This run uses the ASAP7 PDK with modified .lib files. The gates' delay, capacitance and power values were changed, so the results differ from those of the original ASAP7. The other PDK files (.lef, .gds, wire RC) are unchanged.

==> config.mk <==
export PLATFORM = asap7
export DESIGN_NAME = song_sequencer
export DESIGN_NICKNAME = d
export VERILOG_FILES = /design/src/rtl/song_sequencer_pkg.sv /design/src/rtl/song_rom.sv /design/src/rtl/song_sequencer.sv
export SDC_FILE = /design/constraint.sdc
export NUM_CORES = 1
export LEC_CHECK = 0
export ABC_AREA = 1
export BUFFER_PORTS_ARGS = -buffer_cell BUFx3_ASAP7_75t_R
export CAP_MARGIN = 40
export CORE_ASPECT_RATIO = 1.4
export CORE_MARGIN = 1
export CORE_UTILIZATION = 40
export CORNER = WC
export CTS_BUF_LIST = BUFx8_ASAP7_75t_R
export CTS_CLUSTER_SIZE = 10
export DETAILED_ROUTE_END_ITERATION = 8
export GPL_TIMING_DRIVEN = 1
export PLACE_DENSITY_LB_ADDON = 0.3
export SYNTH_ARGS = -nofsm -noshare
export SYNTH_HDL_FRONTEND = slang
export SYNTH_SLANG_ARGS = --single-unit
export WC_NLDM_LIB_FILES = /design/modified/asap7sc7p5t_AO_RVT_SS_nldm_211120.lib /design/modified/asap7sc7p5t_INVBUF_RVT_SS_nldm_220122.lib /design/modified/asap7sc7p5t_OA_RVT_SS_nldm_211120.lib /design/modified/asap7sc7p5t_SIMPLE_RVT_SS_nldm_211120.lib /design/modified/asap7sc7p5t_SEQ_RVT_SS_nldm_220123.lib
==> constraint.sdc <==
# times in ps, capacitances in fF
create_clock -name clk_i -period 950 [get_ports clk_i]
set_input_delay 190 -clock clk_i [delete_from_list [all_inputs] [get_ports clk_i]]
set_output_delay 190 -clock clk_i [all_outputs]
set_load 10 [all_outputs]
==> src/rtl/song_sequencer_pkg.sv <==
// Shared constants for the Happy Birthday song sequencer: note codes, durations,
// FSM state encoding and the melody table entry layout.
package song_sequencer_pkg;

    localparam int unsigned CODE_W = 4;
    localparam int unsigned DUR_W  = 7;

    localparam logic [CODE_W-1:0] NOTE_REST = 4'd0;
    localparam logic [CODE_W-1:0] NOTE_G4   = 4'd1;
    localparam logic [CODE_W-1:0] NOTE_A4   = 4'd2;
    localparam logic [CODE_W-1:0] NOTE_B4   = 4'd3;
    localparam logic [CODE_W-1:0] NOTE_C5   = 4'd4;
    localparam logic [CODE_W-1:0] NOTE_D5   = 4'd5;
    localparam logic [CODE_W-1:0] NOTE_E5   = 4'd6;
    localparam logic [CODE_W-1:0] NOTE_F5   = 4'd7;
    localparam logic [CODE_W-1:0] NOTE_G5   = 4'd8;

    localparam logic [DUR_W-1:0] D_Q  = 7'd40;
    localparam logic [DUR_W-1:0] D_DE = 7'd30;
    localparam logic [DUR_W-1:0] D_S  = 7'd10;
    localparam logic [DUR_W-1:0] D_H  = 7'd80;

    localparam logic [1:0] ST_IDLE = 2'd0;
    localparam logic [1:0] ST_NOTE = 2'd1;
    localparam logic [1:0] ST_GAP  = 2'd2;

    typedef struct packed {
        logic [CODE_W-1:0] code;
        logic [DUR_W-1:0]  dur;
    } entry_t;

    // A zero duration still plays for one tick.
    function automatic logic [DUR_W-1:0] dur_ticks(input logic [DUR_W-1:0] dur);
        return (dur == '0) ? DUR_W'(1) : dur;
    endfunction

endpackage

==> src/rtl/song_rom.sv <==
// Melody table: combinational lookup of table index to {note code, duration}.
module song_rom
    import song_sequencer_pkg::*;
(
    input  logic [4:0] step_idx_i,
    output entry_t     entry_o
);

    always_comb begin
        case (step_idx_i)
            5'd0:    entry_o = {NOTE_G4, D_DE};
            5'd1:    entry_o = {NOTE_G4, D_S};
            5'd2:    entry_o = {NOTE_A4, D_Q};
            5'd3:    entry_o = {NOTE_G4, D_Q};
            5'd4:    entry_o = {NOTE_C5, D_Q};
            5'd5:    entry_o = {NOTE_B4, D_H};
            5'd6:    entry_o = {NOTE_G4, D_DE};
            5'd7:    entry_o = {NOTE_G4, D_S};
            5'd8:    entry_o = {NOTE_A4, D_Q};
            5'd9:    entry_o = {NOTE_G4, D_Q};
            5'd10:   entry_o = {NOTE_D5, D_Q};
            5'd11:   entry_o = {NOTE_C5, D_H};
            5'd12:   entry_o = {NOTE_G4, D_DE};
            5'd13:   entry_o = {NOTE_G4, D_S};
            5'd14:   entry_o = {NOTE_G5, D_Q};
            5'd15:   entry_o = {NOTE_E5, D_Q};
            5'd16:   entry_o = {NOTE_C5, D_Q};
            5'd17:   entry_o = {NOTE_B4, D_Q};
            5'd18:   entry_o = {NOTE_A4, D_H};
            5'd19:   entry_o = {NOTE_F5, D_DE};
            5'd20:   entry_o = {NOTE_F5, D_S};
            5'd21:   entry_o = {NOTE_E5, D_Q};
            5'd22:   entry_o = {NOTE_C5, D_Q};
            5'd23:   entry_o = {NOTE_D5, D_Q};
            5'd24:   entry_o = {NOTE_C5, D_H};
            default: entry_o = {NOTE_REST, 7'd1};
        endcase
    end

endmodule

==> src/rtl/song_sequencer.sv <==
// Song sequencer FSM: walks the melody table, drives one-hot pitch enables and
// inserts a silent gap after each note so repeated pitches re-articulate.
module song_sequencer
    import song_sequencer_pkg::*;
#(
    parameter int unsigned TICK_CYCLES = 1_000_000,
    parameter int unsigned GAP_TICKS   = 5,
    parameter int unsigned SONG_LEN    = 25,
    parameter int unsigned NUM_NOTES   = 8
) (
    input  logic                 clk_i,
    input  logic                 rst_i,
    input  logic                 start_i,
    input  logic                 stop_i,
    input  logic                 loop_i,
    output logic [NUM_NOTES-1:0] note_en_o,
    output logic [CODE_W-1:0]    note_code_o,
    output logic [4:0]           step_idx_o,
    output logic                 busy_o,
    output logic                 song_done_o
);

    localparam int unsigned      PW        = (TICK_CYCLES > 1) ? $clog2(TICK_CYCLES) : 1;
    localparam logic [PW-1:0]    PRESC_MAX = PW'(TICK_CYCLES - 1);
    localparam logic [DUR_W-1:0] GAP_MAX   = DUR_W'(GAP_TICKS - 1);
    localparam logic [4:0]       LAST_IDX  = 5'(SONG_LEN - 1);

    logic [1:0]           state_q, state_d;
    logic [4:0]           step_q, step_d;
    logic [DUR_W-1:0]     tick_q, tick_d;
    logic [PW-1:0]        presc_q, presc_d;
    logic [DUR_W-1:0]     dur_q, dur_d;
    logic [NUM_NOTES-1:0] note_en_q, note_en_d;
    logic [CODE_W-1:0]    code_q, code_d;
    logic                 busy_q, busy_d;
    logic                 done_q, done_d;

    entry_t               rom_entry;
    logic [4:0]           rom_idx;
    logic [NUM_NOTES-1:0] rom_en;
    logic                 tick, last, phase_end;
    logic                 load, clear, advance;

    song_rom u_rom (
        .step_idx_i (rom_idx),
        .entry_o    (rom_entry)
    );

    always_comb begin
        rom_en = '0;
        for (int i = 0; i < NUM_NOTES; i++) begin
            rom_en[i] = (rom_entry.code == CODE_W'(i + 1));
        end
    end

    // The ROM is always addressed with the step that would be loaded next.
    always_comb begin
        tick      = (presc_q == PRESC_MAX);
        last      = (step_q == LAST_IDX);
        rom_idx   = (state_q == ST_IDLE || last) ? 5'd0 : step_q + 5'd1;
        phase_end = tick && ((state_q == ST_NOTE) ? (tick_q == dur_q - 1'b1)
                                                  : (tick_q == GAP_MAX));
    end

    always_comb begin
        state_d   = state_q;
        step_d    = step_q;
        tick_d    = tick_q;
        presc_d   = presc_q;
        dur_d     = dur_q;
        note_en_d = note_en_q;
        code_d    = code_q;
        busy_d    = busy_q;
        done_d    = 1'b0;
        load      = 1'b0;
        clear     = 1'b0;
        advance   = 1'b0;

        if (busy_q) begin
            presc_d = tick ? '0 : presc_q + 1'b1;
            tick_d  = tick ? tick_q + 1'b1 : tick_q;
        end

        case (state_q)
            ST_IDLE: load = start_i;
            ST_NOTE: begin
                if (phase_end) begin
                    if (GAP_TICKS == 0) begin
                        advance = 1'b1;
                    end else begin
                        state_d   = ST_GAP;
                        note_en_d = '0;
                        tick_d    = '0;
                        presc_d   = '0;
                    end
                end
            end
            ST_GAP:  advance = phase_end;
            default: clear = 1'b1;
        endcase

        if (advance) begin
            done_d = last;
            if (last && !loop_i) clear = 1'b1;
            else                 load  = 1'b1;
        end

        if (stop_i) begin
            clear  = 1'b1;
            load   = 1'b0;
            done_d = 1'b0;
        end

        if (clear) begin
            state_d   = ST_IDLE;
            step_d    = '0;
            tick_d    = '0;
            presc_d   = '0;
            dur_d     = '0;
            note_en_d = '0;
            code_d    = '0;
            busy_d    = 1'b0;
        end

        if (load) begin
            state_d   = ST_NOTE;
            step_d    = rom_idx;
            tick_d    = '0;
            presc_d   = '0;
            dur_d     = dur_ticks(rom_entry.dur);
            note_en_d = rom_en;
            code_d    = rom_entry.code;
            busy_d    = 1'b1;
        end
    end

    always_ff @(posedge clk_i or posedge rst_i) begin
        if (rst_i) begin
            state_q   <= ST_IDLE;
            step_q    <= '0;
            tick_q    <= '0;
            presc_q   <= '0;
            dur_q     <= '0;
            note_en_q <= '0;
            code_q    <= '0;
            busy_q    <= 1'b0;
            done_q    <= 1'b0;
        end else begin
            state_q   <= state_d;
            step_q    <= step_d;
            tick_q    <= tick_d;
            presc_q   <= presc_d;
            dur_q     <= dur_d;
            note_en_q <= note_en_d;
            code_q    <= code_d;
            busy_q    <= busy_d;
            done_q    <= done_d;
        end
    end

    assign note_en_o   = note_en_q;
    assign note_code_o = code_q;
    assign step_idx_o  = step_q;
    assign busy_o      = busy_q;
    assign song_done_o = done_q;

endmodule

==> asap7_excerpts/config.mk <==
# From asap7/config.mk (excerpt)
# The design's config.mk overrides what is set with ?=.
export DONT_USE_CELLS          = *x1p*_ASAP7* *xp*_ASAP7*
export DONT_USE_CELLS          += SDF* ICG*
export IO_PLACER_H             ?= M4
export IO_PLACER_V             ?= M5
export MIN_ROUTING_LAYER       ?= M2
export MIN_CLK_ROUTING_LAYER   ?= M4
export MAX_ROUTING_LAYER       ?= M7
==> asap7_excerpts/tech.lef <==
# From asap7/lef/asap7_tech_1x_201209.lef (excerpt)
LAYER M1
  TYPE ROUTING ;
  DIRECTION VERTICAL ;
  PITCH 0.036 ;
  WIDTH 0.018 ;
END M1
LAYER M2
  TYPE ROUTING ;
  DIRECTION HORIZONTAL ;
  WIDTH 0.018 ;
  PITCH 0.045 0.036 ;
END M2
LAYER M3
  TYPE ROUTING ;
  DIRECTION VERTICAL ;
  PITCH 0.036 ;
  WIDTH 0.018 ;
END M3
LAYER M4
  TYPE ROUTING ;
  DIRECTION HORIZONTAL ;
  PITCH 0.048 ;
  WIDTH 0.024 ;
END M4
LAYER M5
  TYPE ROUTING ;
  DIRECTION VERTICAL ;
  PITCH 0.048 ;
  WIDTH 0.024 ;
END M5
LAYER M6
  TYPE ROUTING ;
  DIRECTION HORIZONTAL ;
  PITCH 0.064 ;
  WIDTH 0.032 ;
END M6
LAYER M7
  TYPE ROUTING ;
  DIRECTION VERTICAL ;
  PITCH 0.064 ;
  WIDTH 0.032 ;
  TYPE ROUTING ;
  DIRECTION VERTICAL ;
END M7
# From asap7/lef/asap7sc7p5t_28_R_1x_220121a.lef (excerpt)
SITE asap7sc7p5t
  CLASS CORE ;
  SIZE 0.054 BY 0.270 ;
END asap7sc7p5t
==> asap7_excerpts/setRC.tcl <==
# From asap7/setRC.tcl (excerpt)
# kohm/um and fF/um, for estimates until the routed wires are extracted.
set_layer_rc -layer M2 -resistance 4.62311E-02 -capacitance 1.84542E-01
set_layer_rc -layer M3 -resistance 3.63251E-02 -capacitance 1.53955E-01
set_layer_rc -layer M4 -resistance 2.03083E-02 -capacitance 1.89434E-01
set_layer_rc -layer M5 -resistance 1.93005E-02 -capacitance 1.71593E-01
set_layer_rc -layer M6 -resistance 1.18619E-02 -capacitance 1.76146E-01
set_layer_rc -layer M7 -resistance 1.25311E-02 -capacitance 1.47030E-01
set_wire_rc -signal -resistance 3.23151E-02 -capacitance 1.73323E-01
set_wire_rc -clock -resistance 5.13971E-02 -capacitance 1.44549E-01
==> asap7_excerpts/modified/cells.lib <==
/* Modified .lib (not the original ASAP7 values) */
/* Excerpt of the modified library that the flow read. It holds, for a selection of cell families,
   the type with the most instances after synthesis (run 1). Some cells of the worst setup path
   after layout (run 1) are included. Delay tables are given for some arcs of that path, cut to the
   rows and columns near its slews and loads. Where several tables fit an arc's edges, the slowest
   sets its delay; tables that set no delay on this path are left out. The other tables are samples,
   cut to their first index points. All files have the units and conditions of the first. Everything
   else is left out. */
/* /design/modified/asap7sc7p5t_AO_RVT_SS_nldm_211120.lib (modified) */
library (asap7sc7p5t_AO_RVT_SS_nldm_211120) {
  delay_model : table_lookup;
  capacitive_load_unit (1,ff);
  leakage_power_unit : "1pW";
  time_unit : "1ps";
  voltage_unit : "1V";
  input_threshold_pct_fall : 50;
  input_threshold_pct_rise : 50;
  nom_voltage : 0.63;
  output_threshold_pct_fall : 50;
  output_threshold_pct_rise : 50;
  slew_lower_threshold_pct_fall : 10;
  slew_lower_threshold_pct_rise : 10;
  slew_upper_threshold_pct_fall : 90;
  slew_upper_threshold_pct_rise : 90;
  lu_table_template (delay_template_7x7_x1) {
    variable_1 : input_net_transition;
    variable_2 : total_output_net_capacitance;
  }
  cell (AOI21x1_ASAP7_75t_R) {
    area : 0.11664;
    leakage_power () {
      value : 1935.38;
    }
    pin (Y) {
      direction : output;
      function : "(!A1 * !B) + (!A2 * !B)";
      timing () {
        related_pin : "B";
        timing_sense : negative_unate;
        timing_type : combinational;
        when : "(A1 * !A2)";
        cell_rise (delay_template_7x7_x1) {
          index_1 ("5, 10, 20");
          index_2 ("2.88, 5.76, 11.52, 23.04");
          values ( \
            "24.737, 40.2994, 71.3034, 133.228", \
            "26.0533, 41.5732, 72.5189, 134.461", \
            "28.4804, 44.1116, 75.0325, 137.006" \
          );
        }
      }
    }
    pin (A1) {
      direction : input;
      capacitance : 0.875032;
    }
    pin (A2) {
      direction : input;
      capacitance : 0.752549;
    }
    pin (B) {
      direction : input;
      capacitance : 0.906397;
    }
  }
}
/* /design/modified/asap7sc7p5t_INVBUF_RVT_SS_nldm_220122.lib (modified) */
library (asap7sc7p5t_INVBUF_RVT_SS_nldm_211120) {
  lu_table_template (delay_template_7x7_x1) {
    variable_1 : input_net_transition;
    variable_2 : total_output_net_capacitance;
  }
  cell (BUFx6f_ASAP7_75t_R) {
    area : 0.1458;
    leakage_power () {
      value : 5091.94;
    }
    pin (Y) {
      direction : output;
      function : "A";
      timing () {
        related_pin : "A";
        timing_sense : positive_unate;
        timing_type : combinational;
        cell_rise (delay_template_7x7_x1) {
          index_1 ("5, 10");
          index_2 ("2.88, 5.76");
          values ( \
            "18.0695, 21.4027", \
            "19.7432, 23.1332" \
          );
        }
      }
    }
    pin (A) {
      direction : input;
      capacitance : 0.895392;
    }
  }
  cell (INVx1_ASAP7_75t_R) {
    area : 0.04374;
    leakage_power () {
      value : 806.16;
    }
    pin (Y) {
      direction : output;
      function : "!A";
    }
    pin (A) {
      direction : input;
      capacitance : 0.561403;
    }
  }
  cell (INVx3_ASAP7_75t_R) {
    area : 0.0729;
    pin (Y) {
      direction : output;
      function : "!A";
      timing () {
        related_pin : "A";
        timing_sense : negative_unate;
        timing_type : combinational;
        cell_fall (delay_template_7x7_x1) {
          index_1 ("80, 160");
          index_2 ("5.76, 11.52");
          values ( \
            "33.1326, 45.9375", \
            "45.3086, 63.4421" \
          );
        }
      }
    }
    pin (A) {
      direction : input;
      capacitance : 1.5929;
    }
  }
}
/* /design/modified/asap7sc7p5t_OA_RVT_SS_nldm_211120.lib (modified) */
library (asap7sc7p5t_OA_RVT_SS_nldm_211120) {
  lu_table_template (delay_template_7x7_x1) {
    variable_1 : input_net_transition;
    variable_2 : total_output_net_capacitance;
  }
  power_lut_template (power_template_7x7_x1) {
    variable_1 : input_transition_time;
    variable_2 : total_output_net_capacitance;
  }
  cell (OAI21x1_ASAP7_75t_R) {
    area : 0.11664;
    leakage_power () {
      value : 1508.28;
    }
    pin (Y) {
      direction : output;
      function : "(!A1 * !A2) + (!B)";
      timing () {
        related_pin : "A2";
        timing_sense : negative_unate;
        timing_type : combinational;
        cell_rise (delay_template_7x7_x1) {
          index_1 ("40, 80, 160");
          index_2 ("0.72, 1.44");
          values ( \
            "17.262, 21.2018", \
            "21.3929, 26.362", \
            "26.9974, 33.1834" \
          );
        }
      }
      timing () {
        related_pin : "B";
        timing_sense : negative_unate;
        timing_type : combinational;
        when : "(!A1 * A2)";
        cell_fall (delay_template_7x7_x1) {
          index_1 ("10, 20, 40");
          index_2 ("1.44, 2.88, 5.76, 11.52");
          values ( \
            "12.1982, 17.0173, 26.529, 45.3506", \
            "14.7163, 19.5013, 29.0063, 47.9237", \
            "19.1976, 24.6885, 34.2589, 53.0055" \
          );
        }
      }
      internal_power () {
        related_pin : "B";
        when : "(!A1 * A2)";
        rise_power (power_template_7x7_x1) {
          index_1 ("5, 10, 20");
          index_2 ("0.72, 1.44");
          values ( \
            "0.455548, 0.461248", \
            "0.447451, 0.453138", \
            "0.43653, 0.444192" \
          );
        }
      }
    }
    pin (A1) {
      direction : input;
      capacitance : 0.904851;
    }
    pin (A2) {
      direction : input;
      capacitance : 0.769443;
    }
    pin (B) {
      direction : input;
      capacitance : 1.02745;
    }
  }
}
/* /design/modified/asap7sc7p5t_SIMPLE_RVT_SS_nldm_211120.lib (modified) */
library (asap7sc7p5t_SIMPLE_RVT_SS_nldm_211120) {
  lu_table_template (delay_template_7x7_x1) {
    variable_1 : input_net_transition;
    variable_2 : total_output_net_capacitance;
  }
  power_lut_template (power_template_7x7_x1) {
    variable_1 : input_transition_time;
    variable_2 : total_output_net_capacitance;
  }
  cell (AND2x2_ASAP7_75t_R) {
    area : 0.08748;
    pin (Y) {
      direction : output;
      function : "(A * B)";
      timing () {
        related_pin : "A";
        timing_sense : positive_unate;
        timing_type : combinational;
        cell_rise (delay_template_7x7_x1) {
          index_1 ("20, 40, 80");
          index_2 ("1.44, 2.88, 5.76");
          values ( \
            "24.2866, 28.5318, 36.0389", \
            "27.938, 32.1305, 39.6323", \
            "33.5838, 37.9657, 45.6035" \
          );
        }
      }
    }
    pin (A) {
      direction : input;
      capacitance : 0.366947;
    }
    pin (B) {
      direction : input;
      capacitance : 0.402118;
    }
  }
  cell (AND3x1_ASAP7_75t_R) {
    area : 0.08748;
    leakage_power () {
      value : 1357.02;
    }
    pin (Y) {
      direction : output;
      function : "(A * B * C)";
      internal_power () {
        related_pin : "C";
        rise_power (power_template_7x7_x1) {
          index_1 ("5, 10");
          index_2 ("0.72, 1.44, 2.88");
          values ( \
            "0.111464, 0.115606, 0.119865", \
            "0.108804, 0.112854, 0.117109" \
          );
        }
      }
    }
    pin (A) {
      direction : input;
      capacitance : 0.449908;
    }
    pin (B) {
      direction : input;
      capacitance : 0.419129;
    }
    pin (C) {
      direction : input;
      capacitance : 0.418481;
    }
  }
  cell (NAND2x1_ASAP7_75t_R) {
    area : 0.08748;
    leakage_power () {
      value : 958.706;
    }
    pin (Y) {
      direction : output;
      function : "(!A) + (!B)";
      timing () {
        related_pin : "B";
        timing_sense : negative_unate;
        timing_type : combinational;
        cell_rise (delay_template_7x7_x1) {
          index_1 ("10, 20, 40");
          index_2 ("0.72, 1.44, 2.88");
          values ( \
            "13.263, 17.9676, 26.9448", \
            "16.6706, 21.2037, 30.2736", \
            "21.9502, 27.9183, 37.2614" \
          );
        }
      }
    }
    pin (A) {
      direction : input;
      capacitance : 0.971144;
    }
    pin (B) {
      direction : input;
      capacitance : 0.970666;
    }
  }
  cell (NOR2x1_ASAP7_75t_R) {
    area : 0.08748;
    leakage_power () {
      value : 919.72;
    }
    pin (Y) {
      direction : output;
      function : "(!A * !B)";
      timing () {
        related_pin : "A";
        timing_sense : negative_unate;
        timing_type : combinational;
        cell_rise (delay_template_7x7_x1) {
          index_1 ("5, 10, 20");
          index_2 ("0.72, 1.44");
          values ( \
            "16.0364, 21.384", \
            "17.9133, 23.3006", \
            "21.1625, 26.5901" \
          );
        }
      }
    }
    pin (A) {
      direction : input;
      capacitance : 0.883793;
    }
    pin (B) {
      direction : input;
      capacitance : 0.898315;
    }
  }
  cell (OR2x2_ASAP7_75t_R) {
    area : 0.08748;
    leakage_power () {
      value : 1668.63;
    }
    pin (Y) {
      direction : output;
      function : "(A) + (B)";
      timing () {
        related_pin : "A";
        timing_sense : positive_unate;
        timing_type : combinational;
        cell_rise (delay_template_7x7_x1) {
          index_1 ("5, 10, 20");
          index_2 ("1.44, 2.88");
          values ( \
            "25.1795, 30.3012", \
            "26.9971, 32.114", \
            "30.4411, 35.5448" \
          );
        }
      }
    }
    pin (A) {
      direction : input;
      capacitance : 0.326393;
    }
    pin (B) {
      direction : input;
      capacitance : 0.335906;
    }
  }
  cell (TIEHIx1_ASAP7_75t_R) {
    area : 0.04374;
    leakage_power () {
      value : 1.28651;
    }
    pin (H) {
      direction : output;
      function : "1";
    }
  }
  cell (XOR2x2_ASAP7_75t_R) {
    area : 0.16038;
    leakage_power () {
      value : 2304.07;
    }
    pin (Y) {
      direction : output;
      function : "(A * !B) + (!A * B)";
      timing () {
        related_pin : "A";
        timing_sense : positive_unate;
        timing_type : combinational;
        when : "!B";
        cell_rise (delay_template_7x7_x1) {
          index_1 ("5, 10");
          index_2 ("1.44, 2.88");
          values ( \
            "25.9173, 30.7077", \
            "27.0601, 31.8402" \
          );
        }
      }
    }
    pin (A) {
      direction : input;
      capacitance : 0.694749;
    }
    pin (B) {
      direction : input;
      capacitance : 0.738948;
    }
  }
}
/* /design/modified/asap7sc7p5t_SEQ_RVT_SS_nldm_220123.lib (modified) */
library (asap7sc7p5t_SEQ_RVT_SS_nldm_220123) {
  lu_table_template (delay_template_7x7) {
    variable_1 : input_net_transition;
    variable_2 : total_output_net_capacitance;
  }
  power_lut_template (passive_power_template_7x1) {
    variable_1 : input_transition_time;
  }
  cell (DFFASRHQNx1_ASAP7_75t_R) {
    area : 0.37908;
    leakage_power () {
      value : 2803.07;
    }
    pin (QN) {
      direction : output;
      function : "IQN";
      timing () {
        related_pin : "CLK";
        timing_sense : non_unate;
        timing_type : rising_edge;
        cell_fall (delay_template_7x7) {
          index_1 ("10, 20, 40, 80");
          index_2 ("2.88, 5.76, 11.52, 23.04");
          values ( \
            "97.29, 116.183, 146.269, 199.714", \
            "100.678, 119.58, 149.647, 203.152", \
            "107.039, 125.928, 156.027, 209.514", \
            "117.208, 136.116, 166.22, 219.659" \
          );
        }
      }
    }
    pin (CLK) {
      direction : input;
      capacitance : 0.403603;
      internal_power () {
        when : "(!D * !RESETN * !SETN * !QN)";
        rise_power (passive_power_template_7x1) {
          index_1 ("5, 10, 20");
          values ( \
            "0.265335, 0.26337, 0.260258" \
          );
        }
      }
    }
    pin (D) {
      direction : input;
      capacitance : 0.490864;
    }
    pin (RESETN) {
      direction : input;
      capacitance : 0.654743;
    }
    pin (SETN) {
      direction : input;
      capacitance : 0.954561;
    }
    ff (IQN,IQNN) {
      clear : "!SETN";
      clocked_on : "CLK";
      next_state : "!D";
      preset : "!RESETN";
    }
  }
}
(results with the modified .lib)
# After elaboration in Yosys (flattened, before gate mapping)

Memory sizes are Yosys's and may differ from the RTL's.
Index checks and enable logic that the tools add are counted.

Reductions and logical operators: 11
Equal/unequal tests: 14
Mux-type cells: 42
Add/sub/neg operators: 4

Operators with widths:

| cell                    | count |
|---|---|
| $mux W20                | 6 |
| $mux W7                 | 9 |
| $mux W8                 | 4 |
| $add A20 B1 Y20 const B | 1 |
| $eq A20 B20 Y1 const B  | 1 |
| $eq A4 B3 Y1 const B    | 4 |
| $mux W5                 | 3 |
| $mux W1                 | 14 |
| $eq A4 B2 Y1 const B    | 2 |
| $mux W2                 | 4 |
| $mux W4                 | 2 |
| $add A7 B1 Y7 const B   | 1 |
| $eq A7 B3 Y1 const B    | 1 |
| $eq A7 B7 Y1            | 1 |
| $logic_not A7 Y1        | 1 |
| $sub A7 B1 Y7 const B   | 1 |
| $reduce_bool A3 Y1      | 2 |
| $add A5 B1 Y5 const B   | 1 |
| $eq A5 B5 Y1 const B    | 1 |
| $eq A4 B1 Y1 const B    | 1 |
| $eq A4 B4 Y1 const B    | 1 |
| $reduce_or A3 Y1        | 1 |
| $eq A2 B1 Y1 const B    | 1 |
| $eq A2 B2 Y1 const B    | 1 |
| 6 further kinds         | 7 |

Output and inout port bits: 19
Flip-flop bits (word level): 55
Input bits: 5
Memories kept: 1
Memory bits (read-only): 352
Logic and storage cells: 81

Memory list:

| name            | words | width | read ports | clocked after memory_dff | write ports | RTL line       | RTL |
|---|---|---|---|---|---|---|---|
| (no name shown) | 32    | 11    | 1          | 0                        | 0           | song_rom.sv:10 | `case (step_idx_i)` |

# Logic depth before layout (Yosys ltp)

Gate-level depths: netlist (run 1).

Word-level depth: 9
Gate-level depth with buffers: 14
Mapped depth without buffers: 13

# Hierarchy

From an unflattened synthesis (run 1), not the netlist that was laid out.

Cell total of the unflattened synthesis: 443
Area, all modules: 58.189 um2

Modules (own cells, without submodules):

| module         | area each (um2) | sequential area each (um2) | instances | cells an instance |
|---|---|---|---|---|
| song_sequencer | 50.111          | 20.849                     | 1         | 368 |
| song_rom       | 8.077           | 0.000                      | 1         | 75 |

# Worst setup path after synthesis (run 1)

Ideal clock, no wire load.

Path type: flip-flop to flip-flop
Start point: register step_q[3] (netlist: step_idx_o[3])
End point: register note_en_q[6] (netlist: note_en_o[6])
Stages on the path, launching flop included: 14
Setup time: 32.5 ps
Data arrival time: 422.7 ps
Period minus slack after synthesis: 455.2 ps
Path buffers: 1
Required time: 917.5 ps
Slack: 494.8 ps
Path through: DFFASRHQNx1 INVx4 AND3x1 AND3x2 AOI21x1 AND3x1 BUFx6f AOI21x1 NAND2x1 OAI21x1 INVx1 OAI21x1 OAI21x1 OAI21x1

Cells in the longest elaborated chain, start to end: 7
Elaborated cells between the ends (all ways): 18
Classes of those cells: 1 x add/sub; 2 x eq/ne; 9 x mux; 5 x reduce/logical; 1 x memory

Ends and longest elaborated chain:

| what                                                                    | RTL line              | RTL |
|---|---|---|
| start, declared                                                         | song_sequencer.sv:29  | `logic [4:0] step_q, step_d;` |
| start signal, assigned                                                  | song_sequencer.sv:150 | `step_q <= step_d;` |
| parallel branches: the longest is 7 deep, another holds $mem_v2 Z32 W11 | -                     |  |
| end signal, assigned                                                    | song_sequencer.sv:154 | `note_en_q <= note_en_d;` |
| end, declared                                                           | song_sequencer.sv:33  | `logic [NUM_NOTES-1:0] note_en_q, note_en_d;` |

Several ways; the timed one is not identified.
A chain may end at the register's enable or synchronous reset.

# Worst setup path in the final report (run 1)

Start point: register step_q[0] (netlist: step_idx_o[0])
End point: register note_en_q[3] (netlist: note_en_o[3])

The elaborated chain is that of the path after synthesis.

# Cells and area after synthesis (run 1), for the excerpt's cell types

Instances and area:

| cell             | count | area (um2) |
|---|---|---|
| INVx1            | 73    | 3.193 |
| DFFASRHQNx1      | 55    | 20.849 |
| AND3x1           | 54    | 4.724 |
| OAI21x1          | 40    | 4.666 |
| AND2x2           | 32    | 2.799 |
| NAND2x1          | 27    | 2.362 |
| AOI21x1          | 17    | 1.983 |
| XOR2x2           | 16    | 2.566 |
| NOR2x1           | 14    | 1.225 |
| BUFx6f           | 7     | 1.021 |
| INVx3            | 3     | 0.219 |
| OR2x2            | 2     | 0.175 |
| TIEHIx1          | 1     | 0.044 |
| other types (23) | 89    | 10.279 |
| all cells        | 430   | 56.104 |

# Slew, load and delay along the final worst setup path (run 1)

With extracted wires. A load is pins plus wire; the timer also models wire resistance, so a delay can differ from the table's value at that load.

Path type: flip-flop to flip-flop
Launch clock arrival: 61.7 ps

Arc by arc:

| cell        | pins      | edges        | wire delay to the input (ps) | input transition (ps) | fanout | output load (fF) | cell delay (ps) | arrival at the output (ps) |
|---|---|---|---|---|---|---|---|---|
| DFFASRHQNx1 | CLK to QN | rise to fall | 0.0                          | 27.2                  | 9      | 7.44             | 130.2           | 191.9 |
| AND3x1      | B to Y    | fall to fall | 0.6                          | 97.8                  | 1      | 0.54             | 31.8            | 224.3 |
| AND3x2      | A to Y    | fall to fall | 0.0                          | 10.1                  | 3      | 3.27             | 23.3            | 247.7 |
| AOI21x1     | B to Y    | fall to rise | 0.6                          | 19.4                  | 10     | 6.85             | 48.8            | 297.1 |
| AND3x1      | A to Y    | rise to rise | 2.3                          | 98.2                  | 10     | 9.89             | 86.5            | 385.8 |
| INVx3       | A to Y    | rise to fall | 0.3                          | 116.5                 | 6      | 5.80             | 38.6            | 424.7 |
| NAND2x1     | A to Y    | fall to rise | 0.5                          | 42.9                  | 1      | 1.08             | 29.0            | 454.2 |
| OAI21x1     | B to Y    | rise to fall | 0.0                          | 30.4                  | 1      | 1.50             | 17.2            | 471.5 |
| NAND2x1     | B to Y    | fall to rise | 0.3                          | 19.1                  | 2      | 1.38             | 20.5            | 492.3 |
| AND2x2      | A to Y    | rise to rise | 0.1                          | 41.9                  | 1      | 1.12             | 27.2            | 519.6 |
| OAI21x1     | B to Y    | rise to fall | 0.1                          | 12.4                  | 5      | 5.38             | 25.4            | 545.1 |
| OAI21x1     | A2 to Y   | fall to rise | 0.9                          | 45.1                  | 1      | 0.77             | 18.1            | 564.1 |

Data arrival time: 564.1 ps
Required time: 986.1 ps
Slack: 422.0 ps

(results with the modified .lib)
==> results of run 1 <==
[cell usage after synthesis, types with 2 or more instances]
| cell | number | area share [%] |
|---|---|---|
| INVx3 | 3 | 0.39 |
| NAND2x1 | 27 | 4.2 |
| AND4x1 | 12 | 2.2 |
| AND2x4 | 2 | 0.52 |
| AND3x1 | 54 | 8.4 |
| AOI22x1 | 3 | 0.78 |
| OA211x2 | 3 | 0.62 |
| XNOR2x2 | 4 | 1.1 |
| OR2x2 | 2 | 0.31 |
| BUFx6f | 7 | 1.8 |
| XOR2x2 | 16 | 4.6 |
| INVx4 | 2 | 0.31 |
| NOR2x1 | 14 | 2.2 |
| BUFx3 | 5 | 0.78 |
| AND5x1 | 3 | 0.62 |
| DFFASRHQNx1 | 55 | 37 |
| BUFx2 | 2 | 0.26 |
| OAI22x1 | 12 | 3.1 |
| NAND3x1 | 2 | 0.57 |
| OAI21x1 | 40 | 8.3 |
| OR3x1 | 2 | 0.31 |
| INVx1 | 73 | 5.7 |
| INVx2 | 5 | 0.52 |
| AO21x1 | 15 | 2.3 |
| OA21x2 | 6 | 1.1 |
| AOI21x1 | 17 | 3.5 |
| NAND2x2 | 3 | 0.78 |
| AND2x2 | 32 | 5.0 |
| AOI211x1 | 2 | 0.62 |
[path summary, 6_finish.rpt]
| check | to | slack, ps | from |
|---|---|---|---|
| worst max-delay path | note_en_o[3]$_DFFE_PP0P_ | 422 | step_idx_o[0]$_DFFE_PP0P_ |
| worst min-delay path | note_code_o[2]$_DFFE_PP0P_ | 71 | note_code_o[2]$_DFFE_PP0P_ |
| worst max register to register | note_en_o[3]$_DFFE_PP0P_ | 422 | step_idx_o[0]$_DFFE_PP0P_ |
| worst min register to register | note_code_o[2]$_DFFE_PP0P_ | 71 | note_code_o[2]$_DFFE_PP0P_ |
| max in group asynchronous | tick_q[6]$_DFF_PP0_ | 710 | rst_i |
| min in group asynchronous | presc_q[4]$_DFF_PP0_ | 193 | rst_i |
[layer usage]
layer | routed length (um) | share of wire [%] | vias to the layer above
M1 | - | - | 1492
M2 | 360 | 35 | 2119
M3 | 582 | 57 | 152
M4 | 62 | 6.1 | 19
M5 | 16 | 1.6 | 0
M6 | 0 | 0 | 0
M7 | 0 | 0 | -
[worst max-delay path, delay by kind of cell (launching register included)]
kind            cells  cell delay, ps
flops               1             130
simple gates        6             218
buf+inv             1              39
compound gates      4             110
[power groups by stage]
stage / logic, mW / registers, mW / clock network, mW
5_1_grt: 0.0222 / 0.0408 / 0.0394
2_1_floorplan: 0.0195 / 0.0414 / 0
3_3_place_gp: 0.0207 / 0.0417 / 0
6_report: 0.0212 / 0.0407 / 0.0372
4_1_cts: 0.0212 / 0.0408 / 0.0380
3_5_place_dp: 0.0212 / 0.0418 / 0
[through the flow]
step | util, % | hold slack [ps] | total power, mW | setup slack [ps] | cells
5_1_grt | 46.30 | 74.40 | 0.1025 | 402.1 | 605
6_report | 46.30 | 71.28 | 0.09908 | 422.0 | 605
3_5_place_dp | 45.30 | 71.63 | 0.06292 | 426.1 | 597
2_1_floorplan | - | 67.79 | 0.06089 | 494.8 | 484
3_3_place_gp | 45.09 | 72.07 | 0.06249 | 392.3 | 595
4_1_cts | 46.30 | 72.03 | 0.09994 | 424.4 | 605
[logic make-up after synthesis]
group,Yosys count
AOI/OAI and AO/OA,98
DFF,55
xor gates and xnor gates,20
buffers and inverters,98
other,1
and+or+nand+nor,158
[area by class of cell]
class | count | area [sq um] | share of cell area [%]
Clock inverter | 3 | 0.4957 | 0.7825
Multi-Input combinational cell | 276 | 29.47 | 46.51
Timing Repair Buffer | 26 | 2.391 | 3.774
Inverter | 83 | 3.893 | 6.145
Sequential cell | 55 | 20.85 | 32.91
Tap cell | 102 | 2.974 | 4.695
Tie cell | 55 | 2.406 | 3.797
Clock buffer | 5 | 0.8748 | 1.381
[sequential cells by signal (all words and copies together) (netlist names)]
name,cells
state_q,2
note_code_o,4
busy_o,1
song_done_o,1
tick_q,7
presc_q,20
note_en_o,8
dur_q,7
step_idx_o,5
==> key figures, run 1 <==
Logic synthesis
  – Post-synthesis xor/xnor area fraction: under 10%
  – Mapped Area: 56.10 sq um
  – Synth warn: 1
  – Unique masters post-synth: 36
  – Adder-Cell Fraction of Synth Area: 0%
  – Compound-cell area share of the yosys netlist: roughly 20%
  – Gate Count Post-Synth: 430
  – Seq/Total Area, Yosys: a little under two fifths
  – Main flop type after synthesis: DFFASRHQNx1
  – Post-synthesis simple-gate area fraction: about a quarter
  – Main combinational cell family by area after synthesis: simple AND/OR/NAND/NOR gates
  – Avg Inst Size Synth: around 0.13 sq um
  – Post-synth ARST share: 100.0%
  – FF+latch count, synth: 55

STA
  – Layout Skew: approximately 4.2 ps
  – Min Clock Period, post-route: 528.0 ps
  – Slew margin rel.: 35.29%
  – Max Slew Vio Count: 0
  – Final hold violation count: 0
  – Final setup fails: 0
  – Total negative slack: 0 ps
  – Max Freq: around 1.9 GHz
  – Tightest Pin Transition: between 200 and 250 ps
  – Final Cycle Share: a little under three fifths
  – RSZ-0062 raised after global routing: no

Die
  – Die area: 192.3 sq um
  – Row cnt: 51
  – # IOs: 24
  – Initial Utilization: slightly above 40%
  – Area of the core: 136.8 sq um
  – Die Ht: approximately 16 um
  – Die X: roughly 12 um

Placed design
  – DP HPWL: around 800 um
  – # port buffers: 23
  – Placer Congestion: between 0.5 and 0.6
  – DP Area: roughly 62 sq um

Final layout
  – Share of cells above drive strength 1: between 20% and 30%
  – Final instance area: 63.35 sq um
  – Inserted Diodes: 0
  – Layout overhead on the synthesized area: 12.92%
  – Fillers: between 700 and 800
  – Nets: 507
  – Commonest cells after routing, fill and taps aside: INVx1 (72), DFFASRHQNx1 (55), TIEHIx1 (55), AND3x1 (54), OAI21x1 (40)
  – Commonest non-fill, non-tap cell in the layout: INVx1

Drt
  – Antenna Nets Post-Route: 0
  – Via count: 3782
  – Drt via density: 6.251
  – DRT Pass-1 Iters: 4
  – DRC violations left: 0
  – Total routed wirelength: ~1.0 mm
  – Iter 0 DRT Violations: just under 50
  – Routed length per instance: between 1.5 and 2 um

Pwr
  – Flop pwr share: about two fifths
  – Pleak: ~630 nW
  – Logic pwr share: a little over a fifth
  – P_sw: around 31 uW
  – Worst IR Drop VDD: 0.6844 mV
  – Net Sw Frac: a little under a third
  – Clk pwr share: between 30 and 40%
  – P per Cell Area: around 1600 nW/um^2
  – Int Pwr: between 60 and 70 uW

Worst hold path
  – Worst min path class: register to register
  – Hold Path Cell Cnt: 1

Run status
  – Status: finished clean

Clocking
  – Root Driver: BUFx8
  – Cts repair resizes: 0
  – CTS Sinks: 55
  – Post-CTS Setup Inserts: 0
  – Clock-pin slew on the worst setup and hold paths: between 20 and 30 ps
  – H-tree depth: 2
  – CTS Buffer Depth: 2
  – Post-cts hold buffer count: 0
  – TritonCTS clock tree: done
  – Worst-Skew Late Latency: slightly above 60 ps
  – Num CTS Buffers: 5

Global route
  – Largest net degree at the start of global routing: 56
  – Number of global-route vias before repair: roughly 3600
  – M3 usage: between 10% and 20%
  – M2 Track Usage GR: between 10% and 20%
  – Total congestion overflow: 0
  – M4 usage: 1.490%
  – Global routing's busiest layer: M3
  – First-pass GRT wire length: approximately 1.7 mm
  – GRT Total Usage: under 10%

Worst setup path
  – FF-to-FF path depth: 11
  – Critical Path Source Type: register
  – WP data required: just under 1000 ps
  – Setup crit end kind: register
  – Crit path largest cell delay: 130 ps
  – Cell Chain, Critical Path: AND3x1, AND3x2, AOI21x1, AND3x1, INVx3, NAND2x1, OAI21x1, NAND2x1, AND2x2, OAI21x1, OAI21x1
  – Most frequent CP cell: OAI21x1
  – Worst Path Max Fanout: 10
  – Worst path arrival time: approximately 560 ps
  – Slowest CP cell: DFFASRHQNx1
  – CP Class: register to register

Run
  – Max_cap viols: 0
Note: power is estimated with default switching activity, not from simulation.
==> run 2, diff against run 1 <==
--- a/config.mk
+++ b/config.mk
@@ -5,7 +5,7 @@
 export SDC_FILE = /design/constraint.sdc
 export NUM_CORES = 1
 export LEC_CHECK = 0
-export ABC_AREA = 1
+export ABC_AREA = 0
 export BUFFER_PORTS_ARGS = -buffer_cell BUFx3_ASAP7_75t_R
 export CAP_MARGIN = 40
 export CORE_ASPECT_RATIO = 1.4
==> constraint.sdc (replaced) <==
# times in ps, capacitances in fF
create_clock -name clk_i -period 434 [get_ports clk_i]
set_input_delay 86.8 -clock clk_i [delete_from_list [all_inputs] [get_ports clk_i]]
set_output_delay 86.8 -clock clk_i [all_outputs]
set_load 10 [all_outputs]
(results with the modified .lib)
==> run 2 against run 1 <==
Net effect:
- the flow now finishes with violations (negative setup slack)
- critical path depth is 2 lower
- sequential power is 120% higher
- synthesized cell count increased by 0.70%
- global-route usage rose by 1.5 points
- final cell count is 11% higher
- clock power grew 110%
- first-iteration DRC count is 69% higher
- synthesized area is 2.5% higher
- worst setup slack worse by 450 ps
- maximum frequency grew 14%
- non-clock buffer count up 90
- flip-flop and latch count did not move
- critical path type unchanged
- highest routed layer unchanged
==> key figures, run 2 <==
Run status
  – Failing checks: negative setup slack
  – Status: finished, violations left

Drt
  – Total routed wirelength: 1.317 mm (+29%)
  – Via count: 4605 (+22%)
  – Antenna Nets Post-Route: 0 (unchanged)
  – DRC violations left: 0 (unchanged)
  – DRT Pass-1 Iters: 4 (unchanged)
  – Routed length per instance: 1.969 um (+17%)
  – Iter 0 DRT Violations: 83 (+69%)
  – Drt via density: 6.883 (+10%)

Final layout
  – Share of cells above drive strength 1: 38.58% (+15 points)
  – Commonest non-fill, non-tap cell in the layout: BUFx3
  – Commonest cells after routing, fill and taps aside: BUFx3 (99), DFFASRHQNx1 (55), TIEHIx1 (55), INVx1 (39), AND3x1 (28)
  – Largest register FFs: 20 (unchanged)
  – Nets: 569 (+12%)
  – Finished Layout Cells: 669 (+11%)
  – Layout overhead on the synthesized area: 26.77%
  – Inserted Diodes: 0 (unchanged)
  – Fillers: 749 (+5.6%)
  – Final instance area: 72.91 sq um (+15%)
  – Most flops, register: presc_q

STA
  – Max Slew Vio Count: 0 (unchanged)
  – Final setup fails: 53 (+53)
  – Hold WS: 58.85 ps (-12.43 ps)
  – Final hold violation count: 0 (unchanged)
  – RSZ-0062 raised after global routing: yes
  – Min Clock Period, post-route: 465.1 ps (-62.86 ps)
  – Max Freq: 2.150 GHz (+14%)
  – Fin worst setup slack: -31.14 ps (-453.1 ps)
  – Slew margin rel.: 48.02% (+13 points)
  – Tightest Pin Transition: 166.3 ps (-40.74 ps)
  – Layout Skew: 5.859 ps (+1.682 ps)
  – Final Cycle Share: 107.2% (+52 points)

Worst setup path
  – WP data required: 490 ps (-496 ps)
  – Worst path arrival time: 521 ps (-43 ps)
  – Setup crit end kind: register
  – CP Class: register to register
  – Worst Path Max Fanout: 7 (-3)
  – Critical Path Source Type: register

Pwr
  – Net Sw Frac: 29.95% (-1.1 points)
  – Pleak: 808.1 nW (+29%)
  – Worst IR Drop VDD: 1.832 mV (+170%)
  – Logic pwr share: 28.1% (+6.7 points)
  – P_sw: 69.16 uW (+130%)
  – Flop pwr share: 38.0% (-3.1 points)
  – Int Pwr: 161.0 uW (+140%)
  – Clk pwr share: 33.9% (-3.6 points)
  – Total power: 230.9 uW (+130%)
  – P per Cell Area: 3167 nW/um^2 (+100%)

Die
  – Die Ht: 16.19 um (+1.1%)
  – Initial Utilization: 40.57% (-0.44 points)
  – Row cnt: 52 (+2.0%)
  – Die X: 12.13 um (+1.0%)
  – Die area: 196.4 sq um (+2.1%)
  – Area of the core: 141.8 sq um (+3.6%)
  – # IOs: 24 (unchanged)

Global route
  – Number of global-route vias before repair: 4326 (+20%)
  – First-pass GRT wire length: 2.102 mm (+22%)
  – Largest net degree at the start of global routing: 29 (-48%)
  – GRT Total Usage: 8.225% (+1.5 points)
  – Total congestion overflow: 0 (unchanged)

Clocking
  – Worst-Skew Late Latency: 63 ps (+2 ps)
  – Num CTS Buffers: 5 (unchanged)
  – CTS Buffer Depth: 2 (unchanged)
  – Root Driver: BUFx8
  – Clock-pin slew on the worst setup and hold paths: 28 ps (about the same)
  – TritonCTS clock tree: done
  – Post-cts hold buffer count: 0 (unchanged)
  – CTS Sinks: 55 (unchanged)
  – H-tree depth: 2 (unchanged)

Logic synthesis
  – Top cells by area, synth: DFFASRHQNx1 (36%), BUFx2 (5.2%), AND3x1 (4.4%)
  – Share of the synthesized area in the top cell type: 36.25% (-0.91 points)
  – Adder-Cell Fraction of Synth Area: 0% (unchanged)
  – Avg Inst Size Synth: 0.1328 sq um (+1.8%)
  – Unique masters post-synth: 39 (+8.3%)
  – Most frequent cells after synthesis: DFFASRHQNx1 (55), INVx1 (45), BUFx2 (41), AND3x1 (29), NAND2x1 (26)
  – Mapped Area: 57.52 sq um (+2.5%)
  – Synth warn: 1 (unchanged)
  – Post-synthesis xor/xnor area fraction: 4.766% (-0.95 points)
  – Gate Count Post-Synth: 433 (+0.70%)
  – Most common cell in the netlist: DFFASRHQNx1
  – Seq/Total Area, Yosys: 36.25% (-0.91 points)
  – Post-synth ARST share: 100.0% (unchanged)
  – Post-synthesis simple-gate area fraction: 28.72% (+2.3 points)
  – Main flop type after synthesis: DFFASRHQNx1
  – Area leader, netlist: DFFASRHQNx1
  – FF+latch count, synth: 55 (unchanged)
  – Main combinational cell family by area after synthesis: simple AND/OR/NAND/NOR gates
  – Compound-cell area share of the yosys netlist: 20.30% (-0.12 points)

Placed design
  – # port buffers: 23 (unchanged)
  – DP Area: 68.82 sq um (+11%)
  – DP HPWL: 1.006 mm (+25%)
  – Placer Congestion: 0.5748 (+3.6%)
  – Placed Cells: 640 (+7.2%)
  – Setup WS pre-CTS: -39.54 ps (-465.7 ps)

Run
  – Max_cap viols: 0 (unchanged)

Worst hold path
  – Worst min path class: primary input to asynchronous set/reset pin
==> run 2: changes by cell type after synthesis, moves of 8 or more <==
cell	delta
XOR2x2	-10
AO32x1	+17
OR5x1	+8
AOI21x1	-11
AND3x1	-25
INVx1	-28
AND2x2	-14
OR4x1	+14
OR3x1	+17
AO21x1	+9
OAI21x1	-27
BUFx2	+39
==> run 2: worst max-delay path, cell delays in order (launching register included) <==
cell	delay (ps)
DFFASRHQNx1	78
BUFx6f	29
AND5x2	48
XNOR2x2	44
OR3x1	50
AO21x1	30
OR5x1	77
BUFx3	31
AND3x4	32
AO32x1	39
==> run 2: cell families after synthesis <==
| family | count (synthesis) |
|---|---|
| other | 1 |
| AO/OA/AOI/OAI | 97 |
| XOR/XNOR | 17 |
| AND/OR/NAND/NOR | 170 |
| flip-flops | 55 |
| buffers and inverters | 93 |
==> run 2: metal layers <==
metal | vias up | GRT usage, % | routed length (um)
M3 | 245 | 20.02 | 777
M2 | 2584 | 15.48 | 416
M1 | 1749 | - | -
M7 | - | 0 | 0
M4 | 27 | 1.432 | 82
M6 | 0 | 0 | 0
M5 | 0 | 2.393 | 41
==> run 2: final cells by class <==
class | instances | area (sq um) | share of cell area, %
clock buffer | 5 | 0.8748 | 1.200
clock inverter | 3 | 0.2770 | 0.3799
inverter | 45 | 2.056 | 2.819
multi-input combinational | 286 | 32.31 | 44.31
sequential | 55 | 20.85 | 28.59
tap | 104 | 3.033 | 4.159
tie | 55 | 2.406 | 3.299
timing repair buffer | 116 | 11.11 | 15.24
==> run 2: path summary, 6_finish.rpt <==
check,slack (ps),end,from,cells past startpoint
worst max-delay path,-31,note_code_o[0]$_DFFE_PP0P_,dur_q[0]$_DFFE_PP0P_,9
worst min-delay path,59,note_en_o[7]$_DFFE_PP0P_,rst_i,2
worst max register to register,-31,note_code_o[0]$_DFFE_PP0P_,dur_q[0]$_DFFE_PP0P_,9
worst min register to register,73,note_code_o[2]$_DFFE_PP0P_,note_code_o[2]$_DFFE_PP0P_,1
max in group asynchronous,265,presc_q[11]$_DFF_PP0_,rst_i,3
min in group clk_i,66,dur_q[2]$_DFFE_PP0P_,stop_i,3
==> run 2: repair_timing <==
item                                    CTS  global route
endpoints found under the setup margin   52            53
gates resized for setup                   6            12
endpoints found under the hold margin     0             0
pin swaps                                16            20
gates cloned                              2             0
setup buffers                            11             8
==> run 2: stage by stage <==
step,utilization (%),setup TNS (ps)
CTS,50.42,-695.5
finish,51.43,-911.8
floorplan,-,-860.8
global placement,48.54,-479.0
detailed placement,48.54,-770.0
global route,51.43,-1413
==> run 2: power by group through the flow <==
stage                     registers [mW]  logic, mW  clock network (mW)
after detailed placement          0.0902     0.0588                   0
final                             0.0878     0.0649              0.0782
after CTS                         0.0879     0.0628              0.0796
after floorplan                   0.0904     0.0462                   0
after global routing              0.0879     0.0676              0.0837
after global placement            0.0902     0.0585                   0
==> run 3, diff against run 2 <==
==> constraint.sdc (replaced) <==
# times in ps, capacitances in fF
create_clock -name clk_i -period 434 [get_ports clk_i]
set_input_delay 86.8 -clock clk_i [delete_from_list [all_inputs] [get_ports clk_i]]
set_output_delay 86.8 -clock clk_i [all_outputs]
set_load 2 [all_outputs]
(results with the modified .lib)
==> run 3 against run 2 <==
Net effect:
- final cell count decreased by 0.30%
- first-iteration DRC count grew 30%
- utilization down 0.33 points
- sequential power barely moved
- clock skew fell by 2.2 ps
- routed wire length grew 1.3%
- via count shrank 0.80%
- register-to-register slack got worse by 3 ps
- the flow still finishes with violations (negative setup slack)
- power grew 0.36%
- hold slack improved by 2.3 ps
==> key figures, run 3 (synthesis results as in run 2) <==
Drt
  – Iter 0 DRT Violations: 108 (+30%)
  – DRT Pass-1 Iters: 3 (-1)
  – Via count: 4568 (-0.80%)
  – Antenna Nets Post-Route: 0 (unchanged)
  – Total routed wirelength: 1.334 mm (+1.3%)
  – DRC violations left: 0 (unchanged)
  – Routed length per instance: 2.000 um (+1.6%)
  – Drt via density: 6.849 (-0.51%)

Placed design
  – DP HPWL: 1.004 mm (-0.14%)
  – Placer Congestion: 0.5826 (+1.4%)
  – Placed Cells: 640 (unchanged)
  – Setup WS pre-CTS: -39.53 ps (+0.01340 ps)
  – # port buffers: 23 (unchanged)

Worst setup path
  – R2R setup slack: -34 ps (-3 ps)
  – FF-to-FF path depth: 8 (-1)
  – CP Class: register to register
  – Worst R2R Start: presc_q[3]$_DFF_PP0_
  – Cell Chain, Critical Path: BUFx3, OR4x1, OR5x1, OR4x1, OR5x1, BUFx3, AND3x4, OA21x2
  – Critical Path Source Type: register
  – FF-to-FF End: state_q[1]$_DFFE_PP0P_
  – Critical path origin: presc_q[3]$_DFF_PP0_
  – Worst Path Max Fanout: 7 (unchanged)
  – Slowest CP cell: OR5x1
  – Setup crit end kind: register
  – Worst path arrival time: 524 ps (+2 ps)
  – Crit path largest cell delay: 87 ps (+9 ps)
  – WP data required: 489 ps (about the same)

STA
  – Min Clock Period, post-route: 468.4 ps (+3.275 ps)
  – Total negative slack: -1173 ps (-261.5 ps)
  – Max Freq: 2.135 GHz (-0.70%)
  – RSZ-0062 raised after global routing: yes
  – Slew margin rel.: 45.81% (-2.2 points)
  – Tightest Pin Transition: 173.4 ps (+7.055 ps)
  – Layout Skew: 3.643 ps (-2.217 ps)
  – Final hold violation count: 0 (unchanged)
  – Final setup fails: 47 (-11%)
  – Fin worst setup slack: -34.41 ps (-3.275 ps)
  – Final Cycle Share: 107.9% (+0.75 points)
  – Hold WS: 61.17 ps (+2.317 ps)
  – Max Slew Vio Count: 0 (unchanged)

Final layout
  – Inserted Diodes: 0 (unchanged)
  – Largest register FFs: 20 (unchanged)
  – Layout overhead on the synthesized area: 25.96%
  – Nets: 567 (-0.35%)
  – Finished Layout Cells: 667 (-0.30%)
  – Commonest cells after routing, fill and taps aside: BUFx3 (102), DFFASRHQNx1 (55), TIEHIx1 (55), INVx1 (43), AND3x1 (28)
  – Commonest non-fill, non-tap cell in the layout: BUFx3
  – Most flops, register: presc_q
  – Share of cells above drive strength 1: 36.94% (-1.6 points)
  – Fillers: 757 (+1.1%)

Die
  – Row cnt: 52 (unchanged)
  – # IOs: 24 (unchanged)
  – Initial Utilization: 40.57% (unchanged)
  – Die Ht: 16.19 um (unchanged)
  – Area of the core: 141.8 sq um (unchanged)
  – Die X: 12.13 um (unchanged)
  – Die area: 196.4 sq um (unchanged)

Global route
  – Total congestion overflow: 0 (unchanged)
  – Largest net degree at the start of global routing: 30 (+3.4%)
  – Number of global-route vias before repair: 4224 (-2.4%)
  – First-pass GRT wire length: 2.090 mm (-0.57%)
  – GRT Total Usage: 8.163% (-0.061 points)

Pwr
  – Total power: 231.8 uW (+0.36%)
  – P per Cell Area: 3199 nW/um^2 (+1.0%)
  – Pleak: 788.6 nW (-2.4%)
  – Worst IR Drop VDD: 1.591 mV (-13%)

Clocking
  – H-tree depth: 2 (unchanged)
  – Worst-Skew Late Latency: 61 ps (-3 ps)
  – TritonCTS clock tree: done
  – Root Driver: BUFx8
  – Clock-pin slew on the worst setup and hold paths: 26 ps (-2 ps)
  – CTS Sinks: 55 (unchanged)
  – Post-cts hold buffer count: 0 (unchanged)
  – CTS Buffer Depth: 2 (unchanged)
  – Num CTS Buffers: 5 (unchanged)

Run status
  – Status: finished, violations left
  – Failing checks: negative setup slack

Worst hold path
  – Worst min path class: primary input to asynchronous set/reset pin

Run
  – Max_cap viols: 0 (unchanged)
==> run 3: cell types whose count changed in the layout (fill, tap and decap cells not counted), sizes merged <==
cell / change
BUF: -2
INV: -1
AND4: +1
==> run 3: timing repair <==
item	CTS	global route
setup buffers	8	8
pin swaps	19	21
resized for setup	4	6
endpoints found under the hold margin	0	0
endpoints found under the setup margin	54	54
gates cloned	2	1
==> run 3: worst max-delay path by stage <==
stage                                        end  slack (ps)  depth (start not counted)
after floorplan            presc_q[19]$_DFF_PP0_        -101                          8
after global placement     presc_q[19]$_DFF_PP0_         -31                          7
after detailed placement   presc_q[19]$_DFF_PP0_         -40                          7
after CTS                  presc_q[19]$_DFF_PP0_         -29                          7
after global routing       presc_q[14]$_DFF_PP0_         -39                          8
final                     state_q[1]$_DFFE_PP0P_         -34                          8
==> run 3: final cells by class <==
type | count | area, sq um | share of cell area (%)
well taps | 104 | 3.033 | 4.186
repair buffers | 113 | 10.53 | 14.53
tie cells | 55 | 2.406 | 3.321
clock inverters | 2 | 0.1895 | 0.2616
clock buffers | 6 | 1.050 | 1.449
flip-flops and latches | 55 | 20.85 | 28.78
multi-input cells | 287 | 32.40 | 44.72
inverters | 45 | 1.997 | 2.757
==> run 3: per-stage QoR <==
stage	utilization, %	instance area, sq um
2_1_floorplan	-	61.13
3_3_place_gp	48.51	68.77
3_5_place_dp	48.51	68.77
4_1_cts	50.27	71.27
5_1_grt	51.10	72.45
6_report	51.10	72.45
==> run 3: critical path: cells and delay by family, from the launching register on <==
| family | cells | cell delay, ps |
|---|---|---|
| AND/OR/NAND/NOR | 5 | 287 |
| flip-flops | 1 | 85 |
| buffers and inverters | 2 | 69 |
| AO/OA/AOI/OAI | 1 | 21 |
==> run 3: metal layers <==
metal | vias up | wire [um] | global-route usage (%)
M1 | 1749 | - | -
M7 | - | 0 | 0
M6 | 0 | 0 | 0
M2 | 2582 | 428 | 15.77
M4 | 31 | 81 | 1.391
M3 | 206 | 793 | 19.87
M5 | 0 | 30 | 1.960
==> run 3: power breakdown <==
| group | internal (mW) | switching [mW] |
|---|---|---|
| Combinational | 0.0334 | 0.0270 |
| Sequential | 0.0866 | 0.00114 |
| Clock | 0.0459 | 0.0368 |
